## src/rtl/cpu_pkg.sv

```systemverilog
// rtl/cpu_pkg.sv - shared opcodes, ALU codes, IR field positions and FSM types for cpu_sequencer
// Contents: OP_* instruction opcodes, ALU_* operation codes, default flag
// register address, IR field positions, FSM state and branch-kind enums.
package cpu_pkg;

  localparam logic [3:0] OP_ADD  = 4'b0000;
  localparam logic [3:0] OP_SUB  = 4'b0001;
  localparam logic [3:0] OP_AND  = 4'b0010;
  localparam logic [3:0] OP_OR   = 4'b0011;
  localparam logic [3:0] OP_XOR  = 4'b0100;
  localparam logic [3:0] OP_INV  = 4'b0101;
  localparam logic [3:0] OP_LOAD = 4'b1000;
  localparam logic [3:0] OP_INC  = 4'b1010;
  localparam logic [3:0] OP_DEC  = 4'b1011;
  localparam logic [3:0] OP_HLT  = 4'b1100;
  localparam logic [3:0] OP_JC   = 4'b1101;
  localparam logic [3:0] OP_JNZ  = 4'b1110;
  localparam logic [3:0] OP_JMP  = 4'b1111;

  localparam logic [2:0] ALU_ADD = 3'b000;
  localparam logic [2:0] ALU_SUB = 3'b001;
  localparam logic [2:0] ALU_AND = 3'b010;
  localparam logic [2:0] ALU_OR  = 3'b011;
  localparam logic [2:0] ALU_XOR = 3'b100;
  localparam logic [2:0] ALU_INV = 3'b101;

  localparam logic [2:0] FLAG_ADDR = 3'd7;

  // Instruction word layout: op[15:12] rd[9:8] rs1[5:4] rs2[1:0] imm[7:0]
  localparam int IR_OP_LSB  = 12;
  localparam int IR_OP_W    = 4;
  localparam int IR_RD_LSB  = 8;
  localparam int IR_RS1_LSB = 4;
  localparam int IR_RS2_LSB = 0;
  localparam int IR_REG_W   = 2;
  localparam int IR_IMM_LSB = 0;
  localparam int IR_IMM_W   = 8;

  typedef enum logic [2:0] {
    FETCH, DECODE, RDA, RDB, EXEC, WB, WBF, HALT
  } state_t;

  typedef enum logic [1:0] {
    BR_NONE, BR_JMP, BR_JNZ, BR_JC
  } br_kind_t;

endpackage

```

## src/rtl/cpu_decode.sv

```systemverilog
// rtl/cpu_decode.sv - combinational opcode classifier for cpu_sequencer
// Ports: op (in, 4-bit opcode); alu_op (ALU operation); is_alu (op runs the
// RDA/RDB/EXEC/WB/WBF path); uses_rs2 (RDB reads rs2); is_unary_imm1 (RDB
// forces B=1); writes_flags (WBF follows WB); is_load; is_halt; is_branch
// and branch_kind (JMP/JNZ/JC).
module cpu_decode
  import cpu_pkg::*;
(
  input  logic [3:0] op,
  output logic [2:0] alu_op,
  output logic       is_alu,
  output logic       uses_rs2,
  output logic       is_unary_imm1,
  output logic       writes_flags,
  output logic       is_load,
  output logic       is_halt,
  output logic       is_branch,
  output br_kind_t   branch_kind
);

  always_comb begin
    alu_op        = ALU_ADD;
    is_alu        = 1'b0;
    uses_rs2      = 1'b0;
    is_unary_imm1 = 1'b0;
    is_load       = 1'b0;
    is_halt       = 1'b0;
    branch_kind   = BR_NONE;
    case (op)
      OP_ADD:  begin alu_op = ALU_ADD; is_alu = 1'b1; uses_rs2 = 1'b1; end
      OP_SUB:  begin alu_op = ALU_SUB; is_alu = 1'b1; uses_rs2 = 1'b1; end
      OP_AND:  begin alu_op = ALU_AND; is_alu = 1'b1; uses_rs2 = 1'b1; end
      OP_OR:   begin alu_op = ALU_OR;  is_alu = 1'b1; uses_rs2 = 1'b1; end
      OP_XOR:  begin alu_op = ALU_XOR; is_alu = 1'b1; uses_rs2 = 1'b1; end
      OP_INV:  begin alu_op = ALU_INV; is_alu = 1'b1; end
      OP_INC:  begin alu_op = ALU_ADD; is_alu = 1'b1; is_unary_imm1 = 1'b1; end
      OP_DEC:  begin alu_op = ALU_SUB; is_alu = 1'b1; is_unary_imm1 = 1'b1; end
      OP_LOAD: is_load = 1'b1;
      OP_HLT:  is_halt = 1'b1;
      OP_JMP:  branch_kind = BR_JMP;
      OP_JNZ:  branch_kind = BR_JNZ;
      OP_JC:   branch_kind = BR_JC;
      default: ;  // remaining opcodes are NOPs
    endcase
  end

  // Only ALU operations update the flag register.
  assign writes_flags = is_alu;
  assign is_branch    = (branch_kind != BR_NONE);

endmodule

```

## src/rtl/cpu_sequencer.sv

```systemverilog
// rtl/cpu_sequencer.sv - multi-cycle fetch/decode/execute controller for the 8-bit processor
// Ports: clk, rst (sync, active-high); pc/ir_en -> inst_reg, ir_data <- inst_reg
// (valid the cycle after the fetch); rf_addr/rf_rd/rf_wr/rf_wdata -> registers,
// rf_rdata <- registers (same-cycle); alu_op/alu_a/alu_b -> alu,
// alu_out/alu_cy/alu_zero <- alu; halted high while parked in HALT.
module cpu_sequencer #(
  parameter int         PC_W      = 8,
  parameter int         DATA_W    = 8,
  parameter logic [2:0] FLAG_ADDR = cpu_pkg::FLAG_ADDR,
  parameter int         RESET_PC  = 0
) (
  input  logic              clk,
  input  logic              rst,
  output logic [PC_W-1:0]   pc,
  output logic              ir_en,
  input  logic [15:0]       ir_data,
  output logic [2:0]        rf_addr,
  output logic              rf_rd,
  output logic              rf_wr,
  output logic [DATA_W-1:0] rf_wdata,
  input  logic [DATA_W-1:0] rf_rdata,
  output logic [2:0]        alu_op,
  output logic [DATA_W-1:0] alu_a,
  output logic [DATA_W-1:0] alu_b,
  input  logic [DATA_W-1:0] alu_out,
  input  logic              alu_cy,
  input  logic              alu_zero,
  output logic              halted
);
  import cpu_pkg::*;

  // JC jumps only on exactly cy=1, zero=0 in the stored flag byte.
  localparam logic [DATA_W-1:0] JC_TAKEN_FLAGS = {1'b1, {(DATA_W-1){1'b0}}};

  state_t              state, state_nxt;
  logic [15:0]         ir;
  logic [DATA_W-1:0]   result;
  logic                cy_q, zero_q;
  logic [2:0]          rf_addr_q;

  logic [3:0]          dec_op;
  logic [2:0]          dec_alu_op;
  logic                is_alu, uses_rs2, is_unary_imm1, writes_flags;
  logic                is_load, is_halt, is_branch;
  br_kind_t            branch_kind;

  logic [PC_W-1:0]     pc_inc;
  logic [PC_W-1:0]     target_ir;
  logic                br_taken;
  logic                unused_ir_bits;

  // During DECODE the new instruction is only on ir_data; afterwards it lives in ir.
  assign dec_op = (state == DECODE) ? ir_data[IR_OP_LSB +: IR_OP_W] : ir[IR_OP_LSB +: IR_OP_W];

  cpu_decode u_decode (
    .op            (dec_op),
    .alu_op        (dec_alu_op),
    .is_alu        (is_alu),
    .uses_rs2      (uses_rs2),
    .is_unary_imm1 (is_unary_imm1),
    .writes_flags  (writes_flags),
    .is_load       (is_load),
    .is_halt       (is_halt),
    .is_branch     (is_branch),
    .branch_kind   (branch_kind)
  );

  assign pc_inc         = pc + 1'b1;
  assign target_ir      = PC_W'(ir[IR_IMM_LSB +: IR_IMM_W]);
  assign br_taken       = (branch_kind == BR_JNZ) ? (rf_rdata != '0) : (rf_rdata == JC_TAKEN_FLAGS);
  assign halted         = (state == HALT);
  assign unused_ir_bits = ^ir[11:10];

  always_comb begin
    state_nxt = state;
    ir_en     = 1'b0;
    rf_rd     = 1'b0;
    rf_wr     = 1'b0;
    rf_addr   = rf_addr_q;
    rf_wdata  = result;
    case (state)
      FETCH: begin
        ir_en     = 1'b1;
        state_nxt = DECODE;
      end
      DECODE: begin
        if (is_alu || branch_kind == BR_JNZ || branch_kind == BR_JC) state_nxt = RDA;
        else if (is_load) state_nxt = WB;
        else if (is_halt) state_nxt = HALT;
        else              state_nxt = FETCH;
      end
      RDA: begin
        rf_rd = 1'b1;
        if (branch_kind == BR_JC)
          rf_addr = FLAG_ADDR;
        else if (is_unary_imm1 || branch_kind == BR_JNZ)
          rf_addr = {1'b0, ir[IR_RD_LSB +: IR_REG_W]};
        else
          rf_addr = {1'b0, ir[IR_RS1_LSB +: IR_REG_W]};
        state_nxt = is_branch ? FETCH : RDB;
      end
      RDB: begin
        if (uses_rs2) begin
          rf_rd   = 1'b1;
          rf_addr = {1'b0, ir[IR_RS2_LSB +: IR_REG_W]};
        end
        state_nxt = EXEC;
      end
      EXEC: state_nxt = WB;
      WB: begin
        rf_wr     = 1'b1;
        rf_addr   = {1'b0, ir[IR_RD_LSB +: IR_REG_W]};
        rf_wdata  = is_load ? DATA_W'(ir[IR_IMM_LSB +: IR_IMM_W]) : result;
        state_nxt = writes_flags ? WBF : FETCH;
      end
      WBF: begin
        rf_wr     = 1'b1;
        rf_addr   = FLAG_ADDR;
        rf_wdata  = {cy_q, zero_q, {(DATA_W-2){1'b0}}};
        state_nxt = FETCH;
      end
      HALT: state_nxt = HALT;
      default: state_nxt = FETCH;
    endcase
    if (rst) begin
      ir_en = 1'b0;
      rf_rd = 1'b0;
      rf_wr = 1'b0;
    end
  end

  always_ff @(posedge clk) begin
    if (rst) begin
      state     <= FETCH;
      pc        <= PC_W'(RESET_PC);
      ir        <= '0;
      alu_a     <= '0;
      alu_b     <= '0;
      alu_op    <= '0;
      result    <= '0;
      cy_q      <= 1'b0;
      zero_q    <= 1'b0;
      rf_addr_q <= '0;
    end else begin
      state     <= state_nxt;
      rf_addr_q <= rf_addr;
      case (state)
        DECODE: begin
          ir <= ir_data;
          if (is_alu) alu_op <= dec_alu_op;
          if (branch_kind == BR_JMP)
            pc <= PC_W'(ir_data[IR_IMM_LSB +: IR_IMM_W]);
          else if (!is_alu && !is_load && !is_halt && !is_branch)
            pc <= pc_inc;
        end
        RDA: begin
          alu_a <= rf_rdata;
          if (is_branch) pc <= br_taken ? target_ir : pc_inc;
        end
        RDB: begin
          if (uses_rs2)           alu_b <= rf_rdata;
          else if (is_unary_imm1) alu_b <= DATA_W'(1);
        end
        EXEC: begin
          result <= alu_out;
          cy_q   <= alu_cy;
          zero_q <= alu_zero;
        end
        WB:  if (!writes_flags) pc <= pc_inc;
        WBF: pc <= pc_inc;
        default: ;
      endcase
    end
  end

endmodule
```

## config.mk

```make
export PLATFORM = ihp-sg13g2
export DESIGN_NAME = cpu_sequencer
export DESIGN_NICKNAME = d
export VERILOG_FILES = /design/src/rtl/cpu_pkg.sv /design/src/rtl/cpu_decode.sv /design/src/rtl/cpu_sequencer.sv
export SDC_FILE = /design/constraint.sdc
export NUM_CORES = 1
export LEC_CHECK = 0
export ABC_CLOCK_PERIOD_IN_PS = 1200
export BUFFER_PORTS_ARGS = -buffer_cell sg13g2_buf_2
export CORE_ASPECT_RATIO = 0.6
export CORE_MARGIN = 24
export CORE_UTILIZATION = 45
export DETAILED_ROUTE_END_ITERATION = 7
export PLACE_DENSITY = 0.71
export SLEW_MARGIN = 5
export SYNTH_ARGS = -nofsm -noshare
export SYNTH_HDL_FRONTEND = slang
export SYNTH_SLANG_ARGS = --single-unit
export TNS_END_PERCENT = 100
```

## constraint.sdc

```tcl
create_clock -name clk -period 1.2 [get_ports clk]
set_input_delay 0.12 -clock clk [delete_from_list [all_inputs] [get_ports clk]]
set_output_delay 0.12 -clock clk [all_outputs]
set_load 0.005 [all_outputs]
```

# == Yosys cells after proc, flatten, opt, wreduce, memory -nomap -nowiden ==
# Index checks and enable logic that the tools add are counted.
# op_classes
muxes,36
reduce_logical,24
n_addsub,1
eq_ne,26
# op_table
cell,count
$mux W8,8
$pmux W8 S4,1
$eq A4 B4 Y1 const B,7
$pmux W3 S8,1
$mux W3,6
$pmux W8 S2,1
$pmux W3 S5,1
$eq A3 B3 Y1 const B,4
$mux W1,12
$pmux W3 S4,1
$add A8 B1 Y8 const B,1
$eq A4 B2 Y1 const B,2
$eq A4 B3 Y1 const B,2
$eq A8 B8 Y1 const B,1
$reduce_bool A8 Y1,1
$reduce_or A8 Y1,1
$eq A3 B2 Y1 const B,2
$pmux W2 S3,1
$reduce_or A2 Y1,3
$reduce_or A5 Y1,1
$eq A2 B2 Y1 const B,2
$eq A4 B1 Y1 const B,1
$logic_not A1 Y1,4
$logic_not A4 Y1,1
14 further kinds,22
# word_totals
output_inout_bits,42
ff_bits,59

# == Logic depth before layout (Yosys ltp) ==
# Gate-level depths: netlist of run 1.
# logic_depth
ltp_word,12
depth_mapped,8
ltp_nobuf,6

# == Modules after synthesis ==
# Synthesis of run 1 repeated with hierarchy kept, for this count alone.
# unflattened
cells_unflattened,383
area_unflattened_um2,5852.5
# modules_own_cells
module,instances,seq_area_each_um2,area_each_um2,cells_per_inst
cpu_sequencer,1,2792.4,5663.8,362
cpu_decode,1,0.0,188.7,21

# == Worst setup path after synthesis of run 1 ==
# Ideal clock, no wire load.
# synth_timing
path_type,register to register
start,reg state[0]
end,reg pc[4]
required_ns,1.080
setup_time_ns,0.120
path_slack_ns,-0.006
stages_incl_launch_ff,9
arrival_time_ns,1.086
path_cell_list,dfrbpq_1 > buf_2 > nand2b_1 > nor3_1 > a221oi_1 > and2_1 > buf_2 > or3_1 > and4_1
# synth_via
elab_chain_len,11
word_cells_on_any_way,43
cone_classes,eq/ne (21); mux (10); reduce/logical (12)
# synth_rtl
element,line_no,text
start: declaration,cpu_sequencer.sv:35,"state_t state, state_nxt;"
start signal: assignment,cpu_sequencer.sv:145,state <= state_nxt;
$eq A3 B1 Y1,"cpu_sequencer.sv:53, cpu_sequencer.sv:147",
$mux W4,cpu_sequencer.sv:53,assign dec_op = (state == DECODE) ? ir_data[IR_OP_LSB +: IR_OP_W] : ir[IR_OP_LSB +: IR_OP_W];
"$eq A4 B3 Y1, or another cell as far along",cpu_decode.sv:29,case (op)
$reduce_or A8 Y1 (no line),--,
$mux W1,cpu_decode.sv:29,
$logic_not A1 Y1,cpu_sequencer.sv:153,else if (!is_alu && !is_load && !is_halt && !is_branch)
$logic_and A1 B1 Y1 (3 in a row),cpu_sequencer.sv:153,
$ne A3 B1 Y1 (no line),--,
$reduce_and A4 Y1 (no line),--,
end signal: assignment,cpu_sequencer.sv:152,pc <= PC_W'(ir_data[IR_IMM_LSB +: IR_IMM_W]);
end signal: assignment,cpu_sequencer.sv:154,pc <= pc_inc;
end signal: assignment,cpu_sequencer.sv:158,if (is_branch) pc <= br_taken ? target_ir : pc_inc;
end: declaration,cpu_sequencer.sv:14,"output logic [PC_W-1:0] pc,"
# Several ways; a longest one is shown, not always the timed one. The select of a mux whose other input is x is not followed.
# A chain may end at the register's enable or synchronous reset.

# == Worst setup path in the final report of run 1 ==
# layout_timing
start,reg state[0]
end,out rf_addr[0]
# layout_via
elab_chain_len,9
word_cells_on_any_way,28
cone_classes,eq/ne (16); mux (8); reduce/logical (4)
# layout_rtl
element,line_no,text
$eq A3 B1 Y1,cpu_sequencer.sv:53,
$mux W4,cpu_sequencer.sv:53,
$eq A4 B4 Y1,cpu_decode.sv:29,
$pmux W2 S3 or $reduce_or A2 Y1 (tied branches),--,
$eq A2 B2 Y1 or $mux W1 (tied branches),"cpu_sequencer.sv:96, cpu_decode.sv:29",
$logic_or A1 B1 Y1,cpu_sequencer.sv:96,else if (is_unary_imm1 || branch_kind == BR_JNZ)
$mux W2,cpu_sequencer.sv:96,
$mux W3,cpu_sequencer.sv:94,if (branch_kind == BR_JC)
$pmux W3 S4 *,cpu_sequencer.sv:81,case (state)
end: declaration,cpu_sequencer.sv:17,"output logic [2:0] rf_addr,"
# Every way passes the cells marked *; elsewhere a longest branch is shown, timed or not.

==> results of run 1 <==
[worst paths after layout]
path	start	to	slack [ns]	cells past startpoint
max	state[0]$_SDFF_PP0_	rf_addr[0]	-0.35	9
min	rf_rdata[2]	alu_a[2]$_SDFFE_PP0P_	0.02	3
max reg2reg	state[0]$_SDFF_PP0_	pc[5]$_SDFFE_PP0P_	-0.28	10
min reg2reg	alu_a[3]$_SDFFE_PP0P_	alu_a[3]$_SDFFE_PP0P_	0.30	2
[routing by layer]
layer   track usage (%)  up-vias
Metal5            0.103        -
Metal4            0.129       14
Metal3             15.2      311
Metal2             20.0     1929
Metal1                -     2002
[synthesized netlist by cell type]
| cell | number |
|---|---|
| tiehi | 1 |
| dfrbpq_1 | 57 |
| and3_1 | 3 |
| a21o_1 | 1 |
| mux2_1 | 3 |
| nor4_1 | 5 |
| buf_1 | 18 |
| or3_1 | 1 |
| nor2_2 | 2 |
| nand4_1 | 10 |
| nor2_1 | 25 |
| a21oi_2 | 1 |
| inv_2 | 1 |
| nand3b_1 | 3 |
| a21oi_1 | 48 |
| and2_1 | 13 |
| buf_8 | 1 |
| nor2b_1 | 6 |
| a22oi_1 | 13 |
| nand3_1 | 22 |
| nand2_1 | 86 |
| nor3_1 | 11 |
| nor2b_2 | 2 |
| buf_2 | 4 |
| o21ai_1 | 24 |
| inv_1 | 20 |
| a221oi_1 | 12 |
| and4_1 | 3 |
| nand2b_1 | 11 |
| nand2_2 | 3 |
| or2_1 | 2 |
[final cells by class]
class	count	share of cell area (%)
Clock buffer	17	7.77
Clock inverter	7	0.395
Multi-Input combinational cell	310	30.9
Tie cell	57	4.29
Sequential cell	57	29.1
Timing Repair Buffer	236	26.2
Inverter	21	1.37
[through the flow]
stage,utilization (%),TNS (ns)
floorplan,-,-0.00396
global placement,62.2,-0.874
detailed placement,62.2,-1.54
CTS,75.1,-3.92
global route,78.4,-6.85
finish,78.4,-4.91
[cell families (layout without fill, tap and decap cells)]
kind of cell | count (synthesis) | after routing | synth area share, %
simple gates | 208 | 208 | 29.9
flops | 57 | 57 | 47.1
buf+inv | 44 | 281 | 5.17
compound gates | 99 | 99 | 16.8
other cells | 1 | 57 | 0.122
mux | 3 | 3 | 0.918
[report_power, final]
group          switching [W]  internal (W)
Combinational       0.000431      0.000421
Clock               0.000776       0.00201
Sequential         0.0000619       0.00271
[flip-flops by register name, summed over array words and instances (netlist names)]
name / flops
alu_a: 8
alu_b: 8
alu_op: 3
cy_q: 1
ir: 14
pc: 8
result: 8
rf_addr_q: 3
state: 3
zero_q: 1
[timing repair]
item | 4_1_cts | 5_1_grt
gates resized for setup | 53 | 56
endpoints found under the hold margin | 14 | 0
setup endpoints to repair | 38 | 53
pin swaps | 22 | 33
setup buffers | 46 | 26
hold buffers | 14 | 0
[critical path, delay by kind of cell (launching register included)]
family	cells	cell delay [ns]
buf+inv	4	0.38
flops	1	0.19
compound gates	2	0.34
simple gates	3	0.23
==> impl_metrics.json, run 1 <==
{
  "mostFrequentLayoutCell": "buf_2",
  "netlist_instances": 412,
  "setup_ws_ns": -0.355,
  "p_leak_nw": 258,
  "io_buffers": 75,
  "yosysTopAreaCellShare_pct": 47.1,
  "synth_cell_types": 31,
  "cpMostUsedCell": "buf_2",
  "crit_type": "register to output pin",
  "place_ws_ns": -0.131,
  "endpoint_kind": "output pin",
  "cts_root_buf": "buf_8",
  "whs_ns": 0.0177,
  "grt_pass1_wl_mm": 27.0,
  "cts_made_buffers": 17,
  "h-tree-depth": 4,
  "grt_overflow": 0,
  "num_rows": 22,
  "yosys_warnings": 1,
  "slew_headroom_pct": 90.2,
  "maxCapViolations": 0,
  "nWellTaps": 0,
  "clk_pin_slew_ns": 0.03,
  "status": "finished with violations",
  "clk_latency_ns": 0.29,
  "finalWeightedCongestion": 0.520,
  "routed_wl_mm": 19.8,
  "area_growth_pct": 62.6,
  "ant_nets": 0,
  "start_util_pct": 48.2,
  "wl_metal4_mm": 1.55,
  "cpPeakStageDelay_ns": 0.19,
  "final_cell_mix": "105 x buf_2, 88 x buf_1, 82 x nand2_1",
  "hold_viol": 0,
  "yosysTopAreaCell": "dfrbpq_1",
  "core_sq_um": 12300,
  "drtIter0Drc": 458,
  "dpl_cell_area_sq_um": 7640,
  "multi_input_area_sq_um": 2980,
  "violations": "fanout limit, setup timing",
  "wire_per_inst_um": 28.0,
  "diodes": 0,
  "die-area_sq_um": 26900,
  "clock_path_buffers": 2,
  "drv_fanout": 1,
  "vias": 4256,
  "finalMaxSlewViolations": 0,
  "yosysSeqAreaShare_pct": 47.1,
  "syn_area_sq_um": 5930,
  "wl_metal3_mm": 8.60,
  "metal2Wirelength_mm": 9.47,
  "power_w": 0.00641,
  "ioPinCount": 78,
  "worst_pin_slew_ns": 0.246,
  "dp_hpwl_mm": 13.2,
  "antenna_found_initial": 0,
  "max_freq_mhz": 643,
  "grt.total_usage_pct": 8.73,
  "cts_sinks": 57,
  "grt_pass1_vias": 4064,
  "rsz0062_at_grt": "true",
  "drc": 0,
  "design_area_sq_um": 9640,
  "path_max_fanout": 4,
  "fillers": 470,
  "highest_layer": "Metal5",
  "yosys_register_bits": 57,
  "cp_slowest_cell": "dfrbpq_2",
  "layout.area.seq_sq_um": 2810,
  "avgSynthCellArea_sq_um": 14.4,
  "crit_required_ns": 1.08,
  "period_share_pct": 130,
  "final_cells": 705,
  "startpoint_type": "register",
  "fin_nets": 736,
  "place_inst": 621,
  "finalSetupViolations": 25,
  "path_cells": "buf_8 > nor2b_2 > buf_2 > nand2_2 > buf_2 > o21ai_1 > a221oi_1 > nand2_2 > buf_2",
  "clock_skew_ns": 0.00632,
  "cp.arrival_ns": 1.43,
  "dr.pass1.iters": 5,
  "peakVddDrop_mv": 12.4,
  "cts_tree": "built",
  "avgViaCountPerCell": 6.04,
  "layout-drive-gt1-share_pct": 28.5,
  "fp.dieH_um": 137,
  "yosys-top-cells-area": "dfrbpq_1 47%, nand2_1 11%, a21oi_1 7.3%, o21ai_1 3.7%, nand3_1 3.4%",
  "period_minus_slack_ns": 1.55,
  "fp.dieW_um": 196,
  "powerDensity_nw_per_um2": 665,
  "grt_start_max_net_pins": 17,
  "hold_path_class": "primary input to register"
}
No activity file was read; power rests on OpenSTA's default activity.
==> inputs of run 2 (changes only) <==
Settings changed: ABC_CLOCK_PERIOD_IN_PS 1200 to 1500, PLACE_DENSITY 0.71 to 0.69.
Clock period 1.2 ns to 1.5 ns, I/O delays scaled along.
==> impl_metrics.json, run 2 (synthesized netlist as in run 1, its figures left out) <==
{
  "period_minus_slack_ns": 1.52,
  "max_freq_mhz": 657,
  "hold_viol": 0,
  "endpoint_kind": "output pin",
  "maxCapViolations": 0,
  "power_w": 0.00491,
  "ant_nets": 0,
  "nWellTaps": 0,
  "startpoint_type": "register",
  "violations": "fanout limit, setup timing",
  "grt_start_max_net_pins": 17,
  "vias": 3583,
  "h-tree-depth": 4,
  "path_max_fanout": 8,
  "finalMaxSlewViolations": 0,
  "grt_overflow": 0,
  "core_sq_um": 12300,
  "cts_root_buf": "buf_8",
  "period_share_pct": 102,
  "die-area_sq_um": 26900,
  "cts_sinks": 57,
  "crit_type": "register to output pin",
  "grt.total_usage_pct": 7.79,
  "p_leak_nw": 291,
  "finalWeightedCongestion": 0.521,
  "clock_skew_ns": 0.00491,
  "num_rows": 22,
  "drc": 0,
  "drv_fanout": 1,
  "peakVddDrop_mv": 31.4,
  "fin_nets": 656,
  "layout.area.seq_sq_um": 2800,
  "powerDensity_nw_per_um2": 586,
  "cts_made_buffers": 17,
  "setup_ws_ns": -0.0225,
  "avgViaCountPerCell": 5.73,
  "drtIter0Drc": 247,
  "dp_hpwl_mm": 12.5,
  "regMostFlops": "ir",
  "fin_util_pct": 68.2,
  "clk_pin_slew_ns": 0.03,
  "ioPinCount": 78,
  "cp_slowest_cell": "dfrbpq_2",
  "diodes": 0,
  "rsz0062_at_grt": "true",
  "layout-drive-gt1-share_pct": 22.4,
  "fillers": 655,
  "fp.dieW_um": 196,
  "path_cells": "nand2b_1 > nor2_2 > mux2_1 > a21oi_1 > nand2b_1 > nand2_1 > buf_2",
  "worst_pin_slew_ns": 0.335,
  "dr.pass1.iters": 4,
  "grt_pass1_vias": 3576,
  "finalSetupViolations": 1,
  "io_buffers": 75,
  "antenna_found_initial": 0,
  "crit_required_ns": 1.35,
  "start_util_pct": 48.2,
  "largest_reg_flops": 14,
  "hold_path_class": "primary input to register",
  "routed_wl_mm": 16.3,
  "cp.arrival_ns": 1.37,
  "slew_headroom_pct": 86.6,
  "multi_input_area_sq_um": 2870,
  "fp.dieH_um": 137,
  "status": "finished with violations",
  "cpPeakStageDelay_ns": 0.22,
  "wire_per_inst_um": 26.1,
  "grt_pass1_wl_mm": 23.8,
  "area_growth_pct": 41.5,
  "critPathTopFamily": "simple AND/OR/NAND/NOR gates",
  "whs_ns": 0.0281,
  "cpMostUsedCell": "nand2b_1",
  "clk_latency_ns": 0.29,
  "final_cell_mix": "87 x buf_2, 85 x nand2_1, 61 x buf_1",
  "cts_tree": "built",
  "clock_path_buffers": 2,
  "cp_num_buf_inv": 1,
  "mostFrequentLayoutCell": "buf_2"
}
==> run 2: cell types whose count changed in the layout (fill, tap and decap cells not counted), sizes merged <==
| cell | delta |
|---|---|
| dlygate4sd3 | -14 |
| buf | -66 |
==> run 2: worst register-to-register path, delay by kind of cell, from the launching register on <==
kind | cells | stage delay [ns]
buffers and inverters | 2 | 0.25
and+or+nand+nor | 4 | 0.49
AOI/OAI and AO/OA | 2 | 0.34
DFF | 1 | 0.23
==> run 2: worst paths after layout <==
path / startpoint / to / cells after the start / slack, ns
setup / recovery: state[1]$_SDFF_PP0_ / rf_addr[1] / 7 / -0.02
hold / removal: alu_out[7] / result[7]$_SDFFE_PP0P_ / 3 / 0.03
setup reg to reg: state[1]$_SDFF_PP0_ / pc[4]$_SDFFE_PP0P_ / 8 / 0.07
hold reg to reg: alu_a[0]$_SDFFE_PP0P_ / alu_a[0]$_SDFFE_PP0P_ / 2 / 0.30
==> run 2: power by group <==
part	switching, W	internal, W
clock	0.000619	0.00161
sequential	0.0000502	0.00217
combinational	0.000275	0.000193
==> run 2: layout make-up <==
cell class | count | area share, %
clock buffer | 17 | 8.94
clock inverter | 7 | 0.454
inverter | 21 | 1.43
multi-input combinational | 310 | 34.2
sequential | 57 | 33.4
tie | 57 | 4.93
timing repair buffer | 156 | 16.6
==> run 2: metal layers <==
metal	wire, um	global-route usage, %	share of wire, %	vias to the layer above
Metal5	49	0.0772	0.30	-
Metal1	-	-	-	1837
Metal4	594	0	3.6	2
Metal3	8070	14.6	50	118
Metal2	7570	16.6	46	1626
==> run 2: repair_timing <==
| item | 4_1_cts | 5_1_grt |
|---|---|---|
| cloned | 0 | 0 |
| endpoints found under the setup margin | 12 | 21 |
| hold buffers | 0 | 0 |
| pin swaps | 7 | 11 |
| setup buffers | 21 | 17 |
| gates resized for setup | 11 | 27 |
==> run 2: metrics by stage <==
stage | cell area (sq um) | setup slack (ns) | std cells | setup TNS, ns
after global placement | 7190 | 0.118 | 567 | 0
after CTS | 8170 | 0.000527 | 612 | 0
after global routing | 8390 | -0.110 | 625 | -0.245
after floorplan | 6330 | 0.294 | 468 | 0
after detailed placement | 7190 | 0.0460 | 567 | 0
final | 8390 | -0.0225 | 625 | -0.0225
